The PDK used here is IHP SG13G2 with a modified .lib file: the timing, capacitance and power values were changed, while the .lef, .gds and wire RC files are unchanged. All results below are for the modified .lib, and differ from what the original PDK gives.

$ cat config.mk
export PLATFORM = ihp-sg13g2
export DESIGN_NAME = multi_stage_comb_lock
export DESIGN_NICKNAME = d
export VERILOG_FILES = /design/src/rtl/multi_stage_comb_lock.sv
export SDC_FILE = /design/constraint.sdc
export NUM_CORES = 1
export LEC_CHECK = 0
export ABC_CLOCK_PERIOD_IN_PS = 15200
export BUFFER_PORTS_ARGS = -buffer_cell sg13g2_buf_4
export CORE_UTILIZATION = 41
export DETAILED_ROUTE_END_ITERATION = 12
export LIB_FILES = /design/modified/sg13g2_stdcell_typ_1p20V_25C.lib
export REMOVE_ABC_BUFFERS = 1
export SETUP_SLACK_MARGIN = 0.15
export SYNTH_ARGS = -nofsm -noshare
export SYNTH_HDL_FRONTEND = slang
export SYNTH_SLANG_ARGS = --single-unit
$ cat constraint.sdc
create_clock -name clk -period 15.2 [get_ports clk]
set_input_delay 2.28 -clock clk [delete_from_list [all_inputs] [get_ports clk]]
set_output_delay 2.28 -clock clk [all_outputs]
set_load 0.02 [all_outputs]
$ cat src/rtl/multi_stage_comb_lock.sv
// multi_stage_comb_lock
//   Combination lock that sits between the keypad front end and the latch
//   actuator driver. It accepts a combination of STAGES entries of DIGITS
//   one-hot decimal digits each, through a valid-qualified entry port. It
//   also provides:
//     - a failed-attempt counter with a timed lockout,
//     - an inter-entry timeout,
//     - a timed open window,
//     - re-programming of the stored combination while the lock is open.
//
// Ports
//   clk          clock
//   rst          asynchronous, active-high reset
//   entry_valid  entry strobe, one entry per high cycle
//   entry        DIGITS x 10-bit one-hot digits, digit d in [d*10+9:d*10]
//   override     forces open from IDLE/LOCKOUT (only when OVERRIDE_EN=1)
//   set_req      request re-programming, honoured only while open
//   open         latch release (registered)
//   locked_out   high throughout lockout (registered)
//   prog_active  high throughout programming (registered)
//   fail_cnt     consecutive failed attempts, saturates at MAX_FAILS
//   stage        index of the next expected entry
//
// state   | meaning
// --------+----------------------------------------------------------
// IDLE    | collecting entries, comparing against stored combination
// OPEN    | latch released for OPEN_CYCLES, set_req moves to PROG
// PROG    | capturing a new combination into the shadow buffer
// LOCKOUT | too many failures, all input ignored for LOCKOUT_CYCLES
module multi_stage_comb_lock #(
  parameter int DIGITS         = 4,
  parameter int STAGES         = 3,
  parameter int MAX_FAILS      = 3,
  parameter int LOCKOUT_CYCLES = 16,
  parameter int OPEN_CYCLES    = 8,
  parameter int ENTRY_TIMEOUT  = 32,
  parameter bit OVERRIDE_EN    = 1'b1
) (
  input  logic                           clk,
  input  logic                           rst,
  input  logic                           entry_valid,
  input  logic [DIGITS*10-1:0]           entry,
  input  logic                           override,
  input  logic                           set_req,
  output logic                           open,
  output logic                           locked_out,
  output logic                           prog_active,
  output logic [$clog2(MAX_FAILS+1)-1:0] fail_cnt,
  output logic [$clog2(STAGES)-1:0]      stage
);

  localparam int EW = DIGITS * 10;
  localparam int FW = $clog2(MAX_FAILS + 1);
  localparam int SW = $clog2(STAGES);
  localparam int OW = $clog2(OPEN_CYCLES + 1);
  localparam int LW = $clog2(LOCKOUT_CYCLES + 1);
  localparam int TW = $clog2(ENTRY_TIMEOUT + 1);

  localparam logic [EW-1:0] ZERO_ENTRY = {DIGITS{10'd1}};
  localparam logic [SW-1:0] LAST_STAGE = SW'(STAGES - 1);
  localparam logic [FW-1:0] FAIL_LIMIT = FW'(MAX_FAILS - 1);
  localparam logic [OW-1:0] OPEN_LOAD  = OW'(OPEN_CYCLES - 1);
  localparam logic [LW-1:0] LOCK_LOAD  = LW'(LOCKOUT_CYCLES - 1);
  localparam logic [TW-1:0] TMO_LOAD   = TW'(ENTRY_TIMEOUT - 1);

  typedef enum logic [1:0] {
    S_IDLE    = 2'd0,
    S_OPEN    = 2'd1,
    S_PROG    = 2'd2,
    S_LOCKOUT = 2'd3
  } state_t;

  state_t                   state_q, state_nxt;
  logic [SW-1:0]            stage_q, stage_nxt;
  logic [SW-1:0]            pidx_q, pidx_nxt;
  logic [FW-1:0]            fail_q, fail_nxt;
  logic [OW-1:0]            win_q, win_nxt;
  logic [LW-1:0]            lock_q, lock_nxt;
  logic [TW-1:0]            tmo_q, tmo_nxt;
  logic [STAGES-1:0][EW-1:0] stored_q, stored_nxt;
  logic [STAGES-1:0][EW-1:0] shadow_q, shadow_nxt;

  logic ovr;
  logic entry_ok;
  logic entry_match;

  function automatic logic well_formed(input logic [EW-1:0] e);
    logic       ok;
    logic [9:0] f;
    ok = 1'b1;
    for (int d = 0; d < DIGITS; d++) begin
      f = e[d*10 +: 10];
      if (f == 10'd0 || (f & (f - 10'd1)) != 10'd0) ok = 1'b0;
    end
    return ok;
  endfunction

  assign ovr         = OVERRIDE_EN && override;
  assign entry_ok    = well_formed(entry);
  // A malformed entry never matches, even if the stored value is malformed.
  assign entry_match = entry_ok && (entry == stored_q[stage_q]);

  always_comb begin
    state_nxt  = state_q;
    stage_nxt  = stage_q;
    pidx_nxt   = pidx_q;
    fail_nxt   = fail_q;
    win_nxt    = win_q;
    lock_nxt   = lock_q;
    tmo_nxt    = tmo_q;
    stored_nxt = stored_q;
    shadow_nxt = shadow_q;

    case (state_q)
      S_IDLE: begin
        if (ovr) begin
          state_nxt = S_OPEN;
          stage_nxt = '0;
          fail_nxt  = '0;
          win_nxt   = OPEN_LOAD;
          tmo_nxt   = TMO_LOAD;
        end else if (entry_valid) begin
          tmo_nxt = TMO_LOAD;
          if (entry_match) begin
            if (stage_q == LAST_STAGE) begin
              state_nxt = S_OPEN;
              stage_nxt = '0;
              fail_nxt  = '0;
              win_nxt   = OPEN_LOAD;
            end else begin
              stage_nxt = stage_q + SW'(1);
            end
          end else begin
            // The failing entry is consumed, not re-tried as stage 0.
            stage_nxt = '0;
            if (fail_q == FAIL_LIMIT) begin
              fail_nxt  = FW'(MAX_FAILS);
              state_nxt = S_LOCKOUT;
              lock_nxt  = LOCK_LOAD;
            end else begin
              fail_nxt = fail_q + FW'(1);
            end
          end
        end else if (stage_q != '0) begin
          if (tmo_q == '0) begin
            stage_nxt = '0;
            tmo_nxt   = TMO_LOAD;
          end else begin
            tmo_nxt = tmo_q - TW'(1);
          end
        end
      end

      S_OPEN: begin
        if (set_req) begin
          state_nxt = S_PROG;
          pidx_nxt  = '0;
        end else if (win_q == '0) begin
          state_nxt = S_IDLE;
          tmo_nxt   = TMO_LOAD;
        end else begin
          win_nxt = win_q - OW'(1);
        end
      end

      S_PROG: begin
        if (entry_valid) begin
          if (!entry_ok) begin
            state_nxt = S_IDLE;
            pidx_nxt  = '0;
            tmo_nxt   = TMO_LOAD;
          end else begin
            shadow_nxt[pidx_q] = entry;
            if (pidx_q == LAST_STAGE) begin
              stored_nxt = shadow_nxt;
              state_nxt  = S_IDLE;
              pidx_nxt   = '0;
              tmo_nxt    = TMO_LOAD;
            end else begin
              pidx_nxt = pidx_q + SW'(1);
            end
          end
        end
      end

      S_LOCKOUT: begin
        if (ovr) begin
          state_nxt = S_OPEN;
          stage_nxt = '0;
          fail_nxt  = '0;
          win_nxt   = OPEN_LOAD;
        end else if (lock_q == '0) begin
          state_nxt = S_IDLE;
          fail_nxt  = '0;
          tmo_nxt   = TMO_LOAD;
        end else begin
          lock_nxt = lock_q - LW'(1);
        end
      end

      default: begin
        state_nxt = S_IDLE;
        stage_nxt = '0;
      end
    endcase
  end

  always_ff @(posedge clk or posedge rst) begin
    if (rst) begin
      state_q     <= S_IDLE;
      stage_q     <= '0;
      pidx_q      <= '0;
      fail_q      <= '0;
      win_q       <= '0;
      lock_q      <= '0;
      tmo_q       <= TMO_LOAD;
      stored_q    <= {STAGES{ZERO_ENTRY}};
      shadow_q    <= {STAGES{ZERO_ENTRY}};
      open        <= 1'b0;
      locked_out  <= 1'b0;
      prog_active <= 1'b0;
    end else begin
      state_q     <= state_nxt;
      stage_q     <= stage_nxt;
      pidx_q      <= pidx_nxt;
      fail_q      <= fail_nxt;
      win_q       <= win_nxt;
      lock_q      <= lock_nxt;
      tmo_q       <= tmo_nxt;
      stored_q    <= stored_nxt;
      shadow_q    <= shadow_nxt;
      open        <= (state_nxt == S_OPEN);
      locked_out  <= (state_nxt == S_LOCKOUT);
      prog_active <= (state_nxt == S_PROG);
    end
  end

  assign fail_cnt = fail_q;
  assign stage    = stage_q;

endmodule

$ cat ihp-sg13g2_excerpts/config.mk
# Some lines of ihp-sg13g2/config.mk
# The design's config.mk overrides what is set with ?=.
export DONT_USE_CELLS += \
sg13g2_lgcp_1 \
sg13g2_sighold \
sg13g2_slgcp_1 \
sg13g2_dfrbp_2
export IO_PLACER_V ?= Metal2
export IO_PLACER_H ?= Metal3
export CORE_MARGIN ?= 17.5
export PLACE_DENSITY ?= 0.65
export MIN_ROUTING_LAYER    ?= Metal2
export MAX_ROUTING_LAYER    ?= Metal5
$ cat ihp-sg13g2_excerpts/tech.lef
# Some lines of ihp-sg13g2/lef/sg13g2_tech.lef
LAYER Metal2
  TYPE ROUTING ;
  DIRECTION VERTICAL ;
  PITCH 0.48 ;
  WIDTH 0.20 ;
END Metal2
LAYER Metal3
  TYPE ROUTING ;
  DIRECTION HORIZONTAL ;
  PITCH 0.42 ;
  WIDTH 0.20 ;
END Metal3
LAYER Metal4
  TYPE ROUTING ;
  DIRECTION VERTICAL ;
  PITCH 0.48 ;
  WIDTH 0.20 ;
END Metal4
LAYER Metal5
  TYPE ROUTING ;
  DIRECTION HORIZONTAL ;
  PITCH 0.42 ;
  WIDTH 0.20 ;
END Metal5
# Some lines of ihp-sg13g2/lef/sg13g2_stdcell.lef
SITE CoreSite
  CLASS CORE ;
  SIZE 0.48 BY 3.78 ;
END CoreSite
$ cat ihp-sg13g2_excerpts/setRC.tcl
# Some lines of ihp-sg13g2/setRC.tcl
# Resistance in kohm and capacitance in pF, per um of wire. Final timing uses extracted values instead.
set_layer_rc -layer Metal2 -resistance 2.53519E-03 -capacitance 1.69121E-04
set_layer_rc -layer Metal3 -resistance 1.54329E-03 -capacitance 1.82832E-04
set_layer_rc -layer Metal4 -resistance 6.31424E-04 -capacitance 1.66454E-04
set_layer_rc -layer Metal5 -resistance 6.84051E-04 -capacitance 8.57431E-05
set_wire_rc -signal -resistance 2.07259E-03 -capacitance 1.73072E-04
set_wire_rc -clock -resistance 2.48603E-03 -capacitance 1.44812E-04
$ cat ihp-sg13g2_excerpts/modified/cells.lib
/* modified .lib (not the original values) */
/* Excerpt of the modified library that the flow read. Cells: for some kinds of gate, the type with
   the most instances after synthesis of the first run. It also covers part of the worst setup path
   after layout of the first run. Delay tables are given for some arcs of that path, cut to the rows
   and columns near its slews and loads. Of an arc's conditions, only those that set its delay on
   the path are kept. Further tables are examples, with their first few index points only.
   Everything else is left out. */
/* /design/modified/sg13g2_stdcell_typ_1p20V_25C.lib (modified) */
library (sg13g2_stdcell_typ_1p20V_25C) {
  delay_model : table_lookup;
  capacitive_load_unit (1,pf);
  leakage_power_unit : "1pW";
  time_unit : "1ns";
  voltage_unit : "1V";
  input_threshold_pct_fall : 50;
  input_threshold_pct_rise : 50;
  nom_voltage : 1.2;
  output_threshold_pct_fall : 50;
  output_threshold_pct_rise : 50;
  slew_lower_threshold_pct_fall : 20;
  slew_lower_threshold_pct_rise : 20;
  slew_upper_threshold_pct_fall : 80;
  slew_upper_threshold_pct_rise : 80;
  power_lut_template (POWER_7x7ds1) {
    variable_1 : input_transition_time;
    variable_2 : total_output_net_capacitance;
  }
  lu_table_template (TIMING_DELAY_7x7ds1) {
    variable_1 : input_net_transition;
    variable_2 : total_output_net_capacitance;
  }
  power_lut_template (passive_POWER_7x1ds1) {
    variable_1 : input_transition_time;
  }
  cell (sg13g2_a22oi_1) {
    area : 10.8486;
    cell_leakage_power : 124.979;
    pin (Y) {
      direction : "output";
      function : "!((A1*A2)+(B1*B2))";
      max_capacitance : 0.3;
      timing () {
        related_pin : "B1";
        timing_sense : negative_unate;
        timing_type : combinational;
        when : "(A1 * !A2)";
        cell_rise (TIMING_DELAY_7x7ds1) {
          index_1 ("0.0186, 0.0966");
          index_2 ("0.001, 0.0234");
          values ( \
            "0.0775366, 0.257428", \
            "0.119127, 0.306309" \
          );
        }
      }
    }
    pin (A1) {
      direction : "input";
      capacitance : 0.00270014;
    }
    pin (A2) {
      direction : "input";
      capacitance : 0.00269325;
    }
    pin (B1) {
      direction : "input";
      capacitance : 0.00264295;
    }
    pin (B2) {
      direction : "input";
      capacitance : 0.00262339;
    }
  }
  cell (sg13g2_and2_1) {
    area : 9.072;
    cell_leakage_power : 123.849;
    pin (X) {
      direction : "output";
      function : "(A*B)";
      max_capacitance : 0.3;
      timing () {
        related_pin : "A";
        timing_sense : positive_unate;
        timing_type : combinational;
        cell_rise (TIMING_DELAY_7x7ds1) {
          index_1 ("0.0186, 0.0966, 0.174");
          index_2 ("0.001, 0.0234, 0.039");
          values ( \
            "0.053038, 0.108066, 0.143028", \
            "0.0787898, 0.134596, 0.169498", \
            "0.0956888, 0.152156, 0.187238" \
          );
        }
      }
    }
    pin (A) {
      direction : "input";
      capacitance : 0.0030765;
    }
    pin (B) {
      direction : "input";
      capacitance : 0.00306871;
    }
  }
  cell (sg13g2_buf_1) {
    area : 7.2576;
    pin (X) {
      direction : "output";
      function : "A";
      max_capacitance : 0.3;
      timing () {
        related_pin : "A";
        timing_sense : positive_unate;
        timing_type : combinational;
        cell_rise (TIMING_DELAY_7x7ds1) {
          index_1 ("0.0186, 0.0966, 0.174, 0.3294, 0.6408");
          index_2 ("0.0234, 0.039, 0.0648, 0.108");
          values ( \
            "0.131459, 0.181136, 0.263134, 0.400105", \
            "0.17012, 0.219877, 0.301747, 0.438927", \
            "0.194688, 0.244351, 0.326358, 0.463355", \
            "0.231083, 0.280652, 0.362289, 0.499125", \
            "0.283869, 0.333013, 0.414546, 0.550874" \
          );
        }
      }
    }
    pin (A) {
      direction : "input";
      capacitance : 0.00185598;
    }
  }
  cell (sg13g2_buf_2) {
    area : 9.072;
    cell_leakage_power : 281.395;
    pin (X) {
      direction : "output";
      function : "A";
      max_capacitance : 0.6;
      internal_power () {
        related_pin : "A";
        rise_power (POWER_7x7ds1) {
          index_1 ("0.0186, 0.0966");
          index_2 ("0.001, 0.0468");
          values ( \
            "0.0101992, 0.0112343", \
            "0.00992125, 0.0106936" \
          );
        }
      }
    }
    pin (A) {
      direction : "input";
      capacitance : 0.00214779;
    }
  }
  cell (sg13g2_dfrbpq_1) {
    area : 48.9888;
    cell_leakage_power : 673.881;
    pin (Q) {
      direction : "output";
      function : "IQ";
      max_capacitance : 0.3;
      timing () {
        related_pin : "CLK";
        timing_sense : non_unate;
        timing_type : rising_edge;
        cell_rise (TIMING_DELAY_7x7ds1) {
          index_1 ("0.0186, 0.0966, 0.174");
          index_2 ("0.001, 0.0234");
          values ( \
            "0.135991, 0.192754", \
            "0.168678, 0.225941", \
            "0.19101, 0.248168" \
          );
        }
      }
    }
    pin (CLK) {
      direction : "input";
      capacitance : 0.00301895;
      internal_power () {
        rise_power (passive_POWER_7x1ds1) {
          index_1 ("0.0186, 0.0966");
          values ( \
            "0.0154655, 0.0149247" \
          );
        }
      }
    }
    pin (D) {
      direction : "input";
      capacitance : 0.00154739;
    }
    pin (RESET_B) {
      direction : "input";
      capacitance : 0.00554446;
    }
    ff (IQ,IQN) {
      clear : "RESET_B'";
      clocked_on : "CLK";
      next_state : "D";
    }
  }
  cell (sg13g2_inv_1) {
    area : 5.4432;
    cell_leakage_power : 79.384;
    pin (Y) {
      direction : "output";
      function : "!(A)";
      max_capacitance : 0.3;
      timing () {
        related_pin : "A";
        timing_sense : negative_unate;
        timing_type : combinational;
        cell_rise (TIMING_DELAY_7x7ds1) {
          index_1 ("0.0186, 0.0966, 0.174");
          index_2 ("0.001, 0.0234");
          values ( \
            "0.0199478, 0.08235", \
            "0.0386384, 0.123558", \
            "0.0479755, 0.156199" \
          );
        }
      }
    }
    pin (A) {
      direction : "input";
      capacitance : 0.0026954;
    }
  }
  cell (sg13g2_mux2_1) {
    area : 18.144;
    cell_leakage_power : 199.535;
    pin (X) {
      direction : "output";
      function : "(!S*A0)+(S*A1)";
      max_capacitance : 0.3;
      timing () {
        related_pin : "S";
        timing_sense : negative_unate;
        timing_type : combinational;
        when : "(A0 * !A1)";
        cell_fall (TIMING_DELAY_7x7ds1) {
          index_1 ("0.0186, 0.0966, 0.174");
          index_2 ("0.001, 0.0234, 0.039");
          values ( \
            "0.108113, 0.159654, 0.187833", \
            "0.134154, 0.185638, 0.213912", \
            "0.150747, 0.202139, 0.23053" \
          );
        }
      }
      internal_power () {
        related_pin : "S";
        rise_power (POWER_7x7ds1) {
          index_1 ("0.0186, 0.0966");
          index_2 ("0.001, 0.0234, 0.039");
          values ( \
            "0.00889523, 0.00926822, 0.00929517", \
            "0.00880572, 0.0091598, 0.00921703" \
          );
        }
      }
    }
    pin (A0) {
      direction : "input";
      capacitance : 0.00264152;
    }
    pin (A1) {
      direction : "input";
      capacitance : 0.00274038;
    }
    pin (S) {
      direction : "input";
      capacitance : 0.00479779;
    }
  }
  cell (sg13g2_nand2_1) {
    area : 7.2576;
    cell_leakage_power : 98.3072;
    pin (Y) {
      direction : "output";
      function : "!(A*B)";
      max_capacitance : 0.3;
    }
    pin (A) {
      direction : "input";
      capacitance : 0.00352083;
    }
    pin (B) {
      direction : "input";
      capacitance : 0.00363331;
    }
  }
  cell (sg13g2_nand4_1) {
    area : 10.8864;
    pin (Y) {
      direction : "output";
      function : "!(A*B*C*D)";
      max_capacitance : 0.3;
      timing () {
        related_pin : "C";
        timing_sense : negative_unate;
        timing_type : combinational;
        cell_fall (TIMING_DELAY_7x7ds1) {
          index_1 ("0.0966, 0.174");
          index_2 ("0.001, 0.0234");
          values ( \
            "0.125808, 0.344522", \
            "0.147316, 0.375804" \
          );
        }
      }
    }
    pin (A) {
      direction : "input";
      capacitance : 0.00350266;
    }
    pin (B) {
      direction : "input";
      capacitance : 0.00367261;
    }
    pin (C) {
      direction : "input";
      capacitance : 0.00369547;
    }
    pin (D) {
      direction : "input";
      capacitance : 0.00365919;
    }
  }
  cell (sg13g2_nor2_1) {
    area : 7.2576;
    cell_leakage_power : 130.19;
    pin (Y) {
      direction : "output";
      function : "!(A+B)";
      max_capacitance : 0.3;
    }
    pin (A) {
      direction : "input";
      capacitance : 0.00270621;
    }
    pin (B) {
      direction : "input";
      capacitance : 0.00259796;
    }
  }
  cell (sg13g2_nor4_1) {
    area : 10.8864;
    pin (Y) {
      direction : "output";
      function : "!(A+B+C+D)";
      max_capacitance : 0.3;
      timing () {
        related_pin : "D";
        timing_sense : negative_unate;
        timing_type : combinational;
        cell_rise (TIMING_DELAY_7x7ds1) {
          index_1 ("0.0966, 0.174");
          index_2 ("0.001, 0.0234, 0.039");
          values ( \
            "0.0813793, 0.311236, 0.467861", \
            "0.0975265, 0.334273, 0.490765" \
          );
        }
      }
    }
    pin (A) {
      direction : "input";
      capacitance : 0.00265821;
    }
    pin (B) {
      direction : "input";
      capacitance : 0.00267267;
    }
    pin (C) {
      direction : "input";
      capacitance : 0.00264537;
    }
    pin (D) {
      direction : "input";
      capacitance : 0.00252101;
    }
  }
  cell (sg13g2_o21ai_1) {
    area : 9.072;
    cell_leakage_power : 173.497;
    pin (Y) {
      direction : "output";
      function : "!((A1+A2)*B1)";
      max_capacitance : 0.3;
      timing () {
        related_pin : "A1";
        timing_sense : negative_unate;
        timing_type : combinational;
        cell_rise (TIMING_DELAY_7x7ds1) {
          index_1 ("0.0186, 0.0966");
          index_2 ("0.001, 0.0234, 0.039");
          values ( \
            "0.0507995, 0.169957, 0.251548", \
            "0.0724647, 0.194584, 0.276391" \
          );
        }
      }
    }
    pin (A1) {
      direction : "input";
      capacitance : 0.00377614;
    }
    pin (A2) {
      direction : "input";
      capacitance : 0.00374147;
    }
    pin (B1) {
      direction : "input";
      capacitance : 0.00359479;
    }
  }
  cell (sg13g2_or2_1) {
    area : 9.072;
    cell_leakage_power : 109.15;
    pin (X) {
      direction : "output";
      function : "(A+B)";
      max_capacitance : 0.3;
      timing () {
        related_pin : "B";
        timing_sense : positive_unate;
        timing_type : combinational;
        cell_fall (TIMING_DELAY_7x7ds1) {
          index_1 ("0.0186, 0.0966, 0.174");
          index_2 ("0.001, 0.0234, 0.039");
          values ( \
            "0.110961, 0.194526, 0.24078", \
            "0.15219, 0.236871, 0.283545", \
            "0.181432, 0.268067, 0.315041" \
          );
        }
      }
    }
    pin (A) {
      direction : "input";
      capacitance : 0.00249344;
    }
    pin (B) {
      direction : "input";
      capacitance : 0.00232009;
    }
  }
  cell (sg13g2_xnor2_1) {
    area : 14.5152;
    cell_leakage_power : 284.36;
    pin (Y) {
      direction : "output";
      function : "!(A^B)";
      max_capacitance : 0.3;
      timing () {
        related_pin : "A";
        timing_sense : non_unate;
        timing_type : combinational;
        cell_rise (TIMING_DELAY_7x7ds1) {
          index_1 ("0.0186, 0.0966");
          index_2 ("0.001, 0.0234, 0.039");
          values ( \
            "0.0571159, 0.195736, 0.290164", \
            "0.0860347, 0.229512, 0.324323" \
          );
        }
      }
    }
    pin (A) {
      direction : "input";
      capacitance : 0.00489096;
    }
    pin (B) {
      direction : "input";
      capacitance : 0.00442683;
    }
  }
}
The following results are with the modified .lib, not the original.
Yosys cells after proc, flatten, opt, wreduce, memory -nomap -nowiden
Index checks and enable logic that the tools add are counted.

cells by class
  add/subtract/negate cells = 10
  magnitude comparators = 3
  equal/unequal tests = 31
  mux-type cells = 70
  bitwise logic cells = 4
  reduce and logical (&&, ||, !) cells = 30

operators with widths
  kind                                                 number
  bitwise mux 120 bit                                  1
  binary-select mux 40 bit (select 2 bit)              1
  demux 40 bit (select 2 bit)                          1
  two-way mux 40 bit                                   2
  two-way mux 6 bit                                    11
  two-way mux 2 bit                                    30
  bitwise AND 10 bit                                   4
  == test 40 bit                                       1
  logical NOT 10 bit                                   4
  nonzero test 10 bit                                  4
  subtractor 10 x 1 -> 10 bit (second input constant)  4
  two-way mux 5 bit                                    6
  two-way mux 4 bit                                    7
  inequality test 2 bit (second input constant)        13
  case mux 6 bit (4 select lines)                      1
  AND reduction 7 bit                                  3
  inequality test 3 bit (second input constant)        5
  == test 2 bit (second input constant)                7
  inequality test 4 bit (second input constant)        3
  case mux 2 bit (2 select lines)                      3
  case mux 4 bit (3 select lines)                      1
  AND reduction 4 bit                                  3
  case mux 5 bit (2 select lines)                      1
  case mux 2 bit (4 select lines)                      1
  17 further kinds                                     31

storage, ports and cells
  register bits = 266
  input bits = 45
  output and inout bits = 7
  logic and storage cells = 164

Logic depth before layout (Yosys ltp)
Gate-level depths: netlist of the first run.

  word-level depth = 14
  gate-level depth with buffers = 13
  depth with buffers taken out = 9

Worst setup path before layout of the first run
Ideal clock, no wire load.

  path kind = input port to flip-flop
  start = in entry[23]
  end = reg stored_q[0] in the netlist's numbering
  arrival time = 4.003 ns
  required time = 15.096 ns
  path slack = 11.094 ns
  cell stages on the path = 12
  cells stage by stage = buf_8 > or4_1 > buf_4 > or3_1 > or2_1 > a22oi_1 > nand4_1 > nor4_1 > buf_2 > buf_4 > buf_2 > mux2_1

between the ends
  longest elaborated chain between the ends = 7
  elaborated cells on any way between the ends = 8
  classes of those cells = 1 x add/sub; 2 x mux; 1 x bitwise; 4 x reduce/logical

RTL lines
  what                                 RTL line  RTL
  start: declaration                   42        input logic [DIGITS*10-1:0] entry,
  subtractor 10 x 1 -> 10 bit          93        if (f == 10'd0 || (f & (f - 10'd1)) != 10'd0) ok = 1'b0;
  bitwise AND 10 bit                   93
  nonzero test 10 bit                  93
  logical OR 1 bit (*)                 93
  two-way mux 1 bit (*) (2 in series)  93
  AND reduction 4 bit (no line) (*)    --
  end signal: assignment               217       stored_q <= {STAGES{ZERO_ENTRY}};
  end signal: assignment               230       stored_q <= stored_nxt;
  end: declaration                     80        logic [STAGES-1:0][EW-1:0] stored_q, stored_nxt;

Mark *: on every way between the ends. The rest lies on a longest branch, timed or not.
A chain may end at the register's enable or synchronous reset.

Worst setup path after layout of the first run
  start = in entry[23]
  end = reg stored_q[110] in the netlist's numbering

Same word-level chain as after synthesis.

The excerpt's cells in the synthesized netlist of the first run
instances and area
  cell              number  area of all instances (µm²)
  mux2_1            240     4,354.6
  dfrbpq_1          226     11,071.5
  buf_2             51      462.7
  o21ai_1           51      462.7
  a22oi_1           41      444.8
  inv_1             41      223.2
  nor2_1            40      290.3
  buf_1             38      275.8
  nand2_1           30      217.7
  xnor2_1           19      275.8
  nor4_1            16      174.2
  nand4_1           11      119.8
  or2_1             9       81.6
  and2_1            7       63.5
  other types (18)  166     1,859.8
  all cells         986     20,377.8

Cell delays on the worst setup path of the routed design of the first run
With extracted wires. A load is pins plus wire; the timer also models wire resistance, so a delay can differ from the table's value at that load.

launch
  path kind = input port to flip-flop
  arrival at the input port = 2.2800 ns

arc by arc
  cell     arc    edge in and out  wire delay to the input (ns)  input transition (ns)  load capacitance (pF)  cell delay (ns)  arrival at the output (ns)
  buf_4    A->X   fall->fall       0.0001                        0.0002                 0.0382                 0.0899           2.3700
  or4_1    A->X   fall->fall       0.0012                        0.0480                 0.0227                 0.3615           2.7327
  or3_1    B->X   fall->fall       0.0003                        0.1380                 0.0080                 0.2465           2.9794
  or2_1    B->X   fall->fall       0.0001                        0.0625                 0.0034                 0.1434           3.1228
  a22oi_1  B1->Y  fall->rise       0.0000                        0.0381                 0.0107                 0.1664           3.2893
  nand4_1  C->Y   rise->fall       0.0001                        0.1703                 0.0088                 0.2260           3.5155
  nor4_1   D->Y   fall->rise       0.0001                        0.1665                 0.0323                 0.4214           3.9370
  buf_1    A->X   rise->rise       0.0002                        0.4915                 0.0422                 0.3176           4.2548
  buf_1    A->X   rise->rise       0.0007                        0.2038                 0.0469                 0.2756           4.5312
  buf_1    A->X   rise->rise       0.0012                        0.2237                 0.0353                 0.2439           4.7763
  buf_1    A->X   rise->rise       0.0004                        0.1710                 0.0446                 0.2607           5.0375
  buf_1    A->X   rise->rise       0.0008                        0.2131                 0.0273                 0.2163           5.2545
  mux2_1   S->X   rise->fall       0.0002                        0.1348                 0.0023                 0.1452           5.4000

at the end point
  arrival time = 5.4000 ns
  required time = 15.4201 ns
  path slack = 10.0201 ns

The following results are with the modified .lib, not the original.
==> results of run 1 <==
metrics by stage:
stage	power (uW)	hold WS, ns	setup slack (ns)
4_1_cts	1830	0.250	10.05
3_3_place_gp	1290	0.236	9.82
3_5_place_dp	1290	0.240	9.70
2_1_floorplan	1260	0.226	5.09
5_1_grt	1860	0.264	9.79
6_report	1820	0.251	10.02
registers in the layout (all words and copies together) (netlist names):
| register | cells |
|---|---|
| state_q | 2 |
| shadow_q | 80 |
| fail_cnt | 2 |
| pidx_q | 2 |
| stored_q | 120 |
| open | 1 |
| locked_out | 1 |
| lock_q | 5 |
| prog_active | 1 |
| win_q | 4 |
| stage | 2 |
| tmo_q | 6 |
Yosys cell counts, drive strengths merged:
cell,n,area [um2]
nor2b,20,181
nor4,16,174
nand3,10,90.7
nand3b,4,50.8
mux2,240,4350
inv,41,223
a21o,17,216
and2,7,63.5
a22oi,41,445
nor2,41,301
xnor2,19,276
or4,8,116
dfrbpq,226,11100
a21oi,31,292
xor2,3,43.5
nand2b,16,145
or3,6,76.2
o21ai,51,463
nand2,31,229
and3,5,63.5
or2,9,81.6
nand4,11,120
a221oi,14,203
buf,98,896
nor3,19,172
and4,2,29.0
layer usage:
layer | share of wire | vias to the layer above | GRT usage
Metal5 | 0 | - | 0
Metal4 | 0.026 | 0 | 0.00130
Metal3 | 0.48 | 121 | 0.127
Metal2 | 0.50 | 3524 | 0.170
Metal1 | - | 3868 | -
cell families (layout without fill, tap and decap cells):
| group | after synthesis | in the layout | share of synthesized area |
|---|---|---|---|
| AOI/OAI and AO/OA | 154 | 154 | 0.0794 |
| DFF | 226 | 226 | 0.543 |
| buffers and inverters | 139 | 241 | 0.0549 |
| and+or+nand+nor | 205 | 205 | 0.0930 |
| xor gates and xnor gates | 22 | 22 | 0.0157 |
| muxes | 240 | 240 | 0.214 |
worst min-delay path, stage by stage, from the launching register on:
cell and delay, ns:
dfrbpq_1 0.15, inv_1 0.03, a21oi_1 0.04
where the power goes:
part	total, uW	switching [uW]	internal (uW)
clock	542	173	368
sequential	1170	8.96	1160
combinational	117	63.5	53.1
cell type report:
cell class | instances | area share
Inverter | 41 | 0.00984
Sequential cell | 226 | 0.488
Clock buffer | 41 | 0.0734
Timing Repair Buffer | 158 | 0.0669
Clock inverter | 1 | 0.000800
Multi-Input combinational cell | 621 | 0.361
worst max path at each step:
stage	from	endpoint	cells after the start	slack, ns
after floorplan	entry[23]	stored_q[44]	8	5.09
final	entry[23]	stored_q[110]	13	10.02
after CTS	entry[23]	stored_q[110]	13	10.05
after global routing	entry[23]	stored_q[70]	14	9.79
after global placement	entry[2]	shadow_q[61]	12	9.82
after detailed placement	entry[23]	stored_q[30]	13	9.70
==> metrics.md, run 1 <==
| Metric | Value |
|---|---|
| Vias post-DR | 7513 |
| Final hold violation count | 0 |
| Die area | 66500 um2 |
| Final GP Congestion | 0.486 |
| Min-Delay Endpoint | win_q[3] |
| Tap Cells | 0 |
| Max H-tree Level | 3 |
| Detailed-route DRC error count | 0 |
| Area Growth Syn to Fin | 11.3% |
| Post-layout util | 0.466 |
| Final Non-Filler Cells | 1088 |
| Cell chosen for the clock root | buf_8 |
| Most common cell after layout, fill and taps aside | mux2_1 |
| Post CTS Setup Buffer Count | 0 |
| Top delay family on crit path | buffers and inverters |
| Wire length on Metal4 | 949 um |
| Startpoint types | input port |
| Hold Startpoint | win_q[3] |
| Die width | 258 um |
| Commonest cells after routing, fill and taps aside | mux2_1, dfrbpq_1, buf_1 |
| Total Wirelength | 36800 um |
| Drt via density | 6.91 |
| Worst r2r path cells | 12 |
| Final min period | between 5 and 6 ns |
| Static Leak | 1.77 uW |
| First drt pass iteration count | 4 |
| R2r startpoint | stage[1] |
| R2R Setup Slk | 12.02 ns |
| Status | complete, no violations |
| Die height | 258 um |
| Cell Rows | 58 |
| Port Buf Inserts | 51 |
| WP data required | 15.42 ns |
| PostCTS Resize Cnt | 0 |
| Pwr dens | 80.4 nW/um2 |
| Initial antenna violation count | 0 |
| Cell area after placement | 21000 um2 |
| GRT Resource Usage Total | 0.0736 |
| Share of cells above drive strength 1 | 0.0892 |
| Worst Hold Path Cells | 2 |
| Slew of the pin with the lowest slew margin | around 0.51 ns |
| Critical Path End Type | register |
| First DRT Iteration DRCs | between 400 and 500 |
| RSZ-0062 raised after global routing | no |
| ANT nets after route | 0 |
| Fin. max-slew vios | 0 |
| Multi-input logic area | 8190 um2 |
| Maximum vdd drop | 0.00137 V |
| Reg2reg end | prog_active |
| Initial Util | 0.418 |
| Synth warnings | 1 |
| Vias in the first global route | ~8100 |
| Ant diodes | 0 |
| Max Cap Viol | 0 |
| Final setup fails | 0 |
| Mapped Cells | just under 1000 |
| Reg area | 11100 um2 |
| CP arrival | ~5.4 ns |
| CTS tree | done |
| Worst clock skew | 0.00978 ns |
| Largest net degree at the start of global routing | 9 |
| Final instance area | 22700 um2 |
| Total Nets Final | around 1100 |
| Routed WL per cell | around 34 um |
| Mapped cell area | slightly above 20000 um2 |
| Crit-path max FO | 8 |
| Crit path buffers/inverters | 6 |
| Critical path type | input port to register |
| Seq cells post-synth | around 230 |
| Metal3 wire len | between 15000 and 20000 um |
| Synth cell types | 32 |
| First-pass GRT wire length | 56900 um |
| Io pins | between 50 and 60 |
| Critical Path Max Stage Delay | approximately 0.42 ns |
| Clk buf depth | 3 |
| Placed Instances | about 1000 |
| Most frequent CP cell | buf_1 |
| Clk pin slew, worst setup/hold paths | about 0.030 ns |
| Final TNS setup | 0 ns |
| Clock sinks | between 200 and 250 |
| Max-fanout violation count | 0 |
| Cell breakdown of the critical path | buf_4 > or4_1 > or3_1 > or2_1 > a22oi_1 > nand4_1 > nor4_1 > buf_1 > buf_1 > buf_1 > buf_1 > buf_1 > mux2_1 |
| Slowest cell on crit path | nor4_1 |
| Worst slew margin | 0.796 |
| HPWL Detailed | between 20000 and 30000 um |
| Wire length on Metal2 | 18300 um |
| Hold buffers post-CTS | 0 |
| Fmax | 0.193 GHz |
| Grt ovf | 0 |
| Hold Crit Class | register to register |
| Syn Area/Cell | 20.7 um2 |
| Core area | 48700 um2 |
| Sequential-to-total area share from yosys stat | 0.543 |
| Final critical-path share of the clock period | 0.341 |
| FILL cells | 2713 |
| TritonCTS buffer count | 38 |
| Clock Latency Late Sink | 0.33 ns |
No activity file was read; power rests on OpenSTA's default activity.
==> run 2, diff against run 1 <==
--- a/config.mk
+++ b/config.mk
@@ -5,7 +5,8 @@
 export SDC_FILE = /design/constraint.sdc
 export NUM_CORES = 1
 export LEC_CHECK = 0
-export ABC_CLOCK_PERIOD_IN_PS = 15200
+export ABC_AREA = 1
+export ABC_CLOCK_PERIOD_IN_PS = 5200
 export BUFFER_PORTS_ARGS = -buffer_cell sg13g2_buf_4
 export CORE_UTILIZATION = 41
 export DETAILED_ROUTE_END_ITERATION = 12
==> constraint.sdc (replaced) <==
create_clock -name clk -period 5.2 [get_ports clk]
set_input_delay 0.78 -clock clk [delete_from_list [all_inputs] [get_ports clk]]
set_output_delay 0.78 -clock clk [all_outputs]
set_load 0.02 [all_outputs]
The following results are with the modified .lib, not the original.
==> run 2 against run 1 <==
- core utilization is 3.1 points lower
- first-iteration DRC count is 48% higher
- critical path depth is 6 higher
- cell area is 35% higher
- clock skew is 0.0042 ns higher
- non-clock buffer count is 57 higher
- sequential share of layout area is 7.0 points lower
==> metrics.md, run 2 <==
| Metric | Value |
|---|---|
| Status | complete, no violations |
| Synth area leaders | dfrbpq_1, nor2_1, inv_1 |
| Synth cell types | 34 |
| Wire length on Metal2 | approximately 29000 um |
| Worst Hold Path Cells | 1 |
| Hold Crit Class | register to register |
| Static Leak | 2.67 uW |
| Startpoint types | input port |
| FILL cells | 4319 |
| Most frequent CP cell | buf_1 |
| TritonCTS buffer count | 42 |
| Min-Delay Endpoint | lock_q[4] |
| Setup WS post-layout | 2.20 ns |
| Max reg flops | 120 |
| PostCTS Resize Cnt | 0 |
| Top delay family on crit path | buffers and inverters |
| Max Cap Viol | 0 |
| CTS tree | done |
| Cell accounting for the most synthesized area | dfrbpq_1 |
| Io pins | 52 |
| Drt via density | 5.90 |
| Crit path buffers/inverters | 8 |
| Critical Path End Type | register |
| Core area | 70600 um2 |
| Most common cell after layout, fill and taps aside | nor2_1 |
| Syn Area/Cell | 14.5 um2 |
| Hold buffers post-CTS | 0 |
| Critical Path Max Stage Delay | 0.30 ns |
| Critical path type | input port to register |
| Initial Util | 0.414 |
| Fin. max-slew vios | 0 |
| Mapped cell area | 29300 um2 |
| First-pass GRT wire length | 87300 um |
| Pre-CTS setup slack | 1.83 ns |
| Clk pin slew, worst setup/hold paths | ~0.03 ns |
| Routed WL per cell | ~26 um |
| ANT nets after route | 0 |
| Slew of the pin with the lowest slew margin | around 0.44 ns |
| Most frequent cell after synthesis | nor2_1 |
| Detailed-route DRC error count | 0 |
| Maximum vdd drop | 0.00379 V |
| Port Buf Inserts | 51 |
| Area Growth Syn to Fin | 4.88% |
| Crit-path max FO | 8 |
| Top cell type's share of synthesized area | 0.439 |
| Mapped Cells | roughly 2000 |
| Clock Latency Late Sink | 0.35 ns |
| Max-fanout violation count | 0 |
| First DRT Iteration DRCs | 615 |
| Total Nets Final | 2194 |
| Grt ovf | 0 |
| Reg2reg end | prog_active |
| Clk buf depth | 3 |
| Initial antenna violation count | 0 |
| Die area | around 90000 um2 |
| Placed Instances | 2105 |
| Vias post-DR | 12700 |
| GRT Resource Usage Total | 0.0802 |
| Reg with most FFs | stored_q |
| Slowest cell on crit path | buf_1 |
| Cell Rows | 70 |
| R2R Setup Slk | around 2.5 ns |
| Largest net degree at the start of global routing | 9 |
| Fmax | 0.334 GHz |
| CP arrival | 3.24 ns |
| HPWL Detailed | 43300 um |
| Sequential-to-total area share from yosys stat | 0.439 |
| Wire length on Metal4 | approximately 1500 um |
| Ant diodes | 0 |
| Final Non-Filler Cells | around 2200 |
| First drt pass iteration count | 5 |
| Final hold violation count | 0 |
| Clock sinks | around 260 |
| Commonest cells post-synth | nor2_1, dfrbpq_1, inv_1 |
| Seq cells post-synth | 262 |
| Metal3 wire len | 25000 um |
| Die width | 302 um |
| Hold Startpoint | lock_q[4] |
| Cell breakdown of the critical path | buf_4 > inv_1 > nor2_1 > nor3_1 > nand2_1 > nor2_2 > nand2_2 > nor2b_1 > and3_1 > nand2_2 > nor3_2 > inv_4 > nor3_2 > buf_1 > buf_1 > buf_1 > buf_1 > mux2_2 > inv_2 |
| Max H-tree Level | 3 |
| Final GP Congestion | between 0.4 and 0.5 |
| Pwr dens | 200 nW/um2 |
| RSZ-0062 raised after global routing | no |
| Commonest cells after routing, fill and taps aside | nor2_1, dfrbpq_1, inv_1 |
| Tap Cells | 0 |
| Total Wirelength | 55400 um |
| Post-layout util | 0.435 |
| Final TNS setup | 0 ns |
| Top Registers | stored_q (120), shadow_q (116), tmo_q (6) |
| R2r startpoint | stage[0] |
| Post CTS Setup Buffer Count | 0 |
| Cell chosen for the clock root | buf_8 |
| Worst clock skew | ~0.014 ns |
| Final setup fails | 0 |
| Final critical-path share of the clock period | 0.576 |
| Final min period | 3.00 ns |
| Worst r2r path cells | 21 |
| Die height | 302 um |
| Share of cells above drive strength 1 | 0.169 |
| Worst slew margin | 0.826 |
| Synth warnings | 1 |
| WP data required | 5.45 ns |
| Worst path depth | 19 |
| Vias in the first global route | between 10000 and 15000 |
| Primary FF master, synth | dfrbpq_1 |
[run 2: cell types whose count changed after synthesis, sizes merged, moves of 22 or more]
cell	previous run	this run
nor2	41	639
inv	41	341
mux2	240	61
a21oi	31	193
nand2	31	108
o21ai	51	119
nor3	19	81
a22oi	41	1
dfrbpq	226	262
buf	98	128
nor2b	20	42
[run 2: final cells by class]
cell class                 instances  area, um2  area share
timing repair buffer             215       1930      0.0629
clock buffer                      50       2050      0.0668
sequential                       262      12800       0.418
multi-input combinational       1287      11800       0.384
inverter                         341       2080      0.0676
[run 2: cells by family (layout without fill, tap and decap cells)]
kind of cell           after synthesis  count (layout)  share of synthesized area
buffers and inverters              469             606                      0.158
AND/OR/NAND/NOR                    908             908                      0.249
AO/OA/AOI/OAI                      313             313                      0.113
multiplexers                        61              61                     0.0391
flip-flops                         262             262                      0.439
XOR/XNOR                             5               5                    0.00248
[run 2: report_power, final]
group          switching [uW]  internal [uW]
logic                     240            183
clock network             608           1320
registers                24.6           3770
total                     873           5270
[run 2: stage by stage]
| step | hold slack, ns | cell area [um2] | total power, uW |
|---|---|---|---|
| after floorplan | 0.219 | 26700 | 4160 |
| after global placement | 0.232 | 28600 | 4240 |
| after detailed placement | 0.229 | 28600 | 4250 |
| after CTS | 0.237 | 30700 | 6150 |
| after global routing | 0.241 | 30700 | 6290 |
| final | 0.236 | 30700 | 6140 |
[run 2: how the worst max path moves through the flow]
stage / startpoint / to
floorplan: rst / fail_cnt[0]
global placement: entry[11] / stored_q[4]
detailed placement: entry[11] / stored_q[4]
CTS: entry[11] / stored_q[4]
global route: entry[11] / stored_q[55]
finish: entry[11] / stored_q[4]
[run 2: per-layer routing]
layer	vias to the layer above	part of all wire	global-route usage
Metal1	6672	-	-
Metal5	-	0	0
Metal4	0	0.027	0.00135
Metal3	227	0.45	0.131
Metal2	5816	0.52	0.194
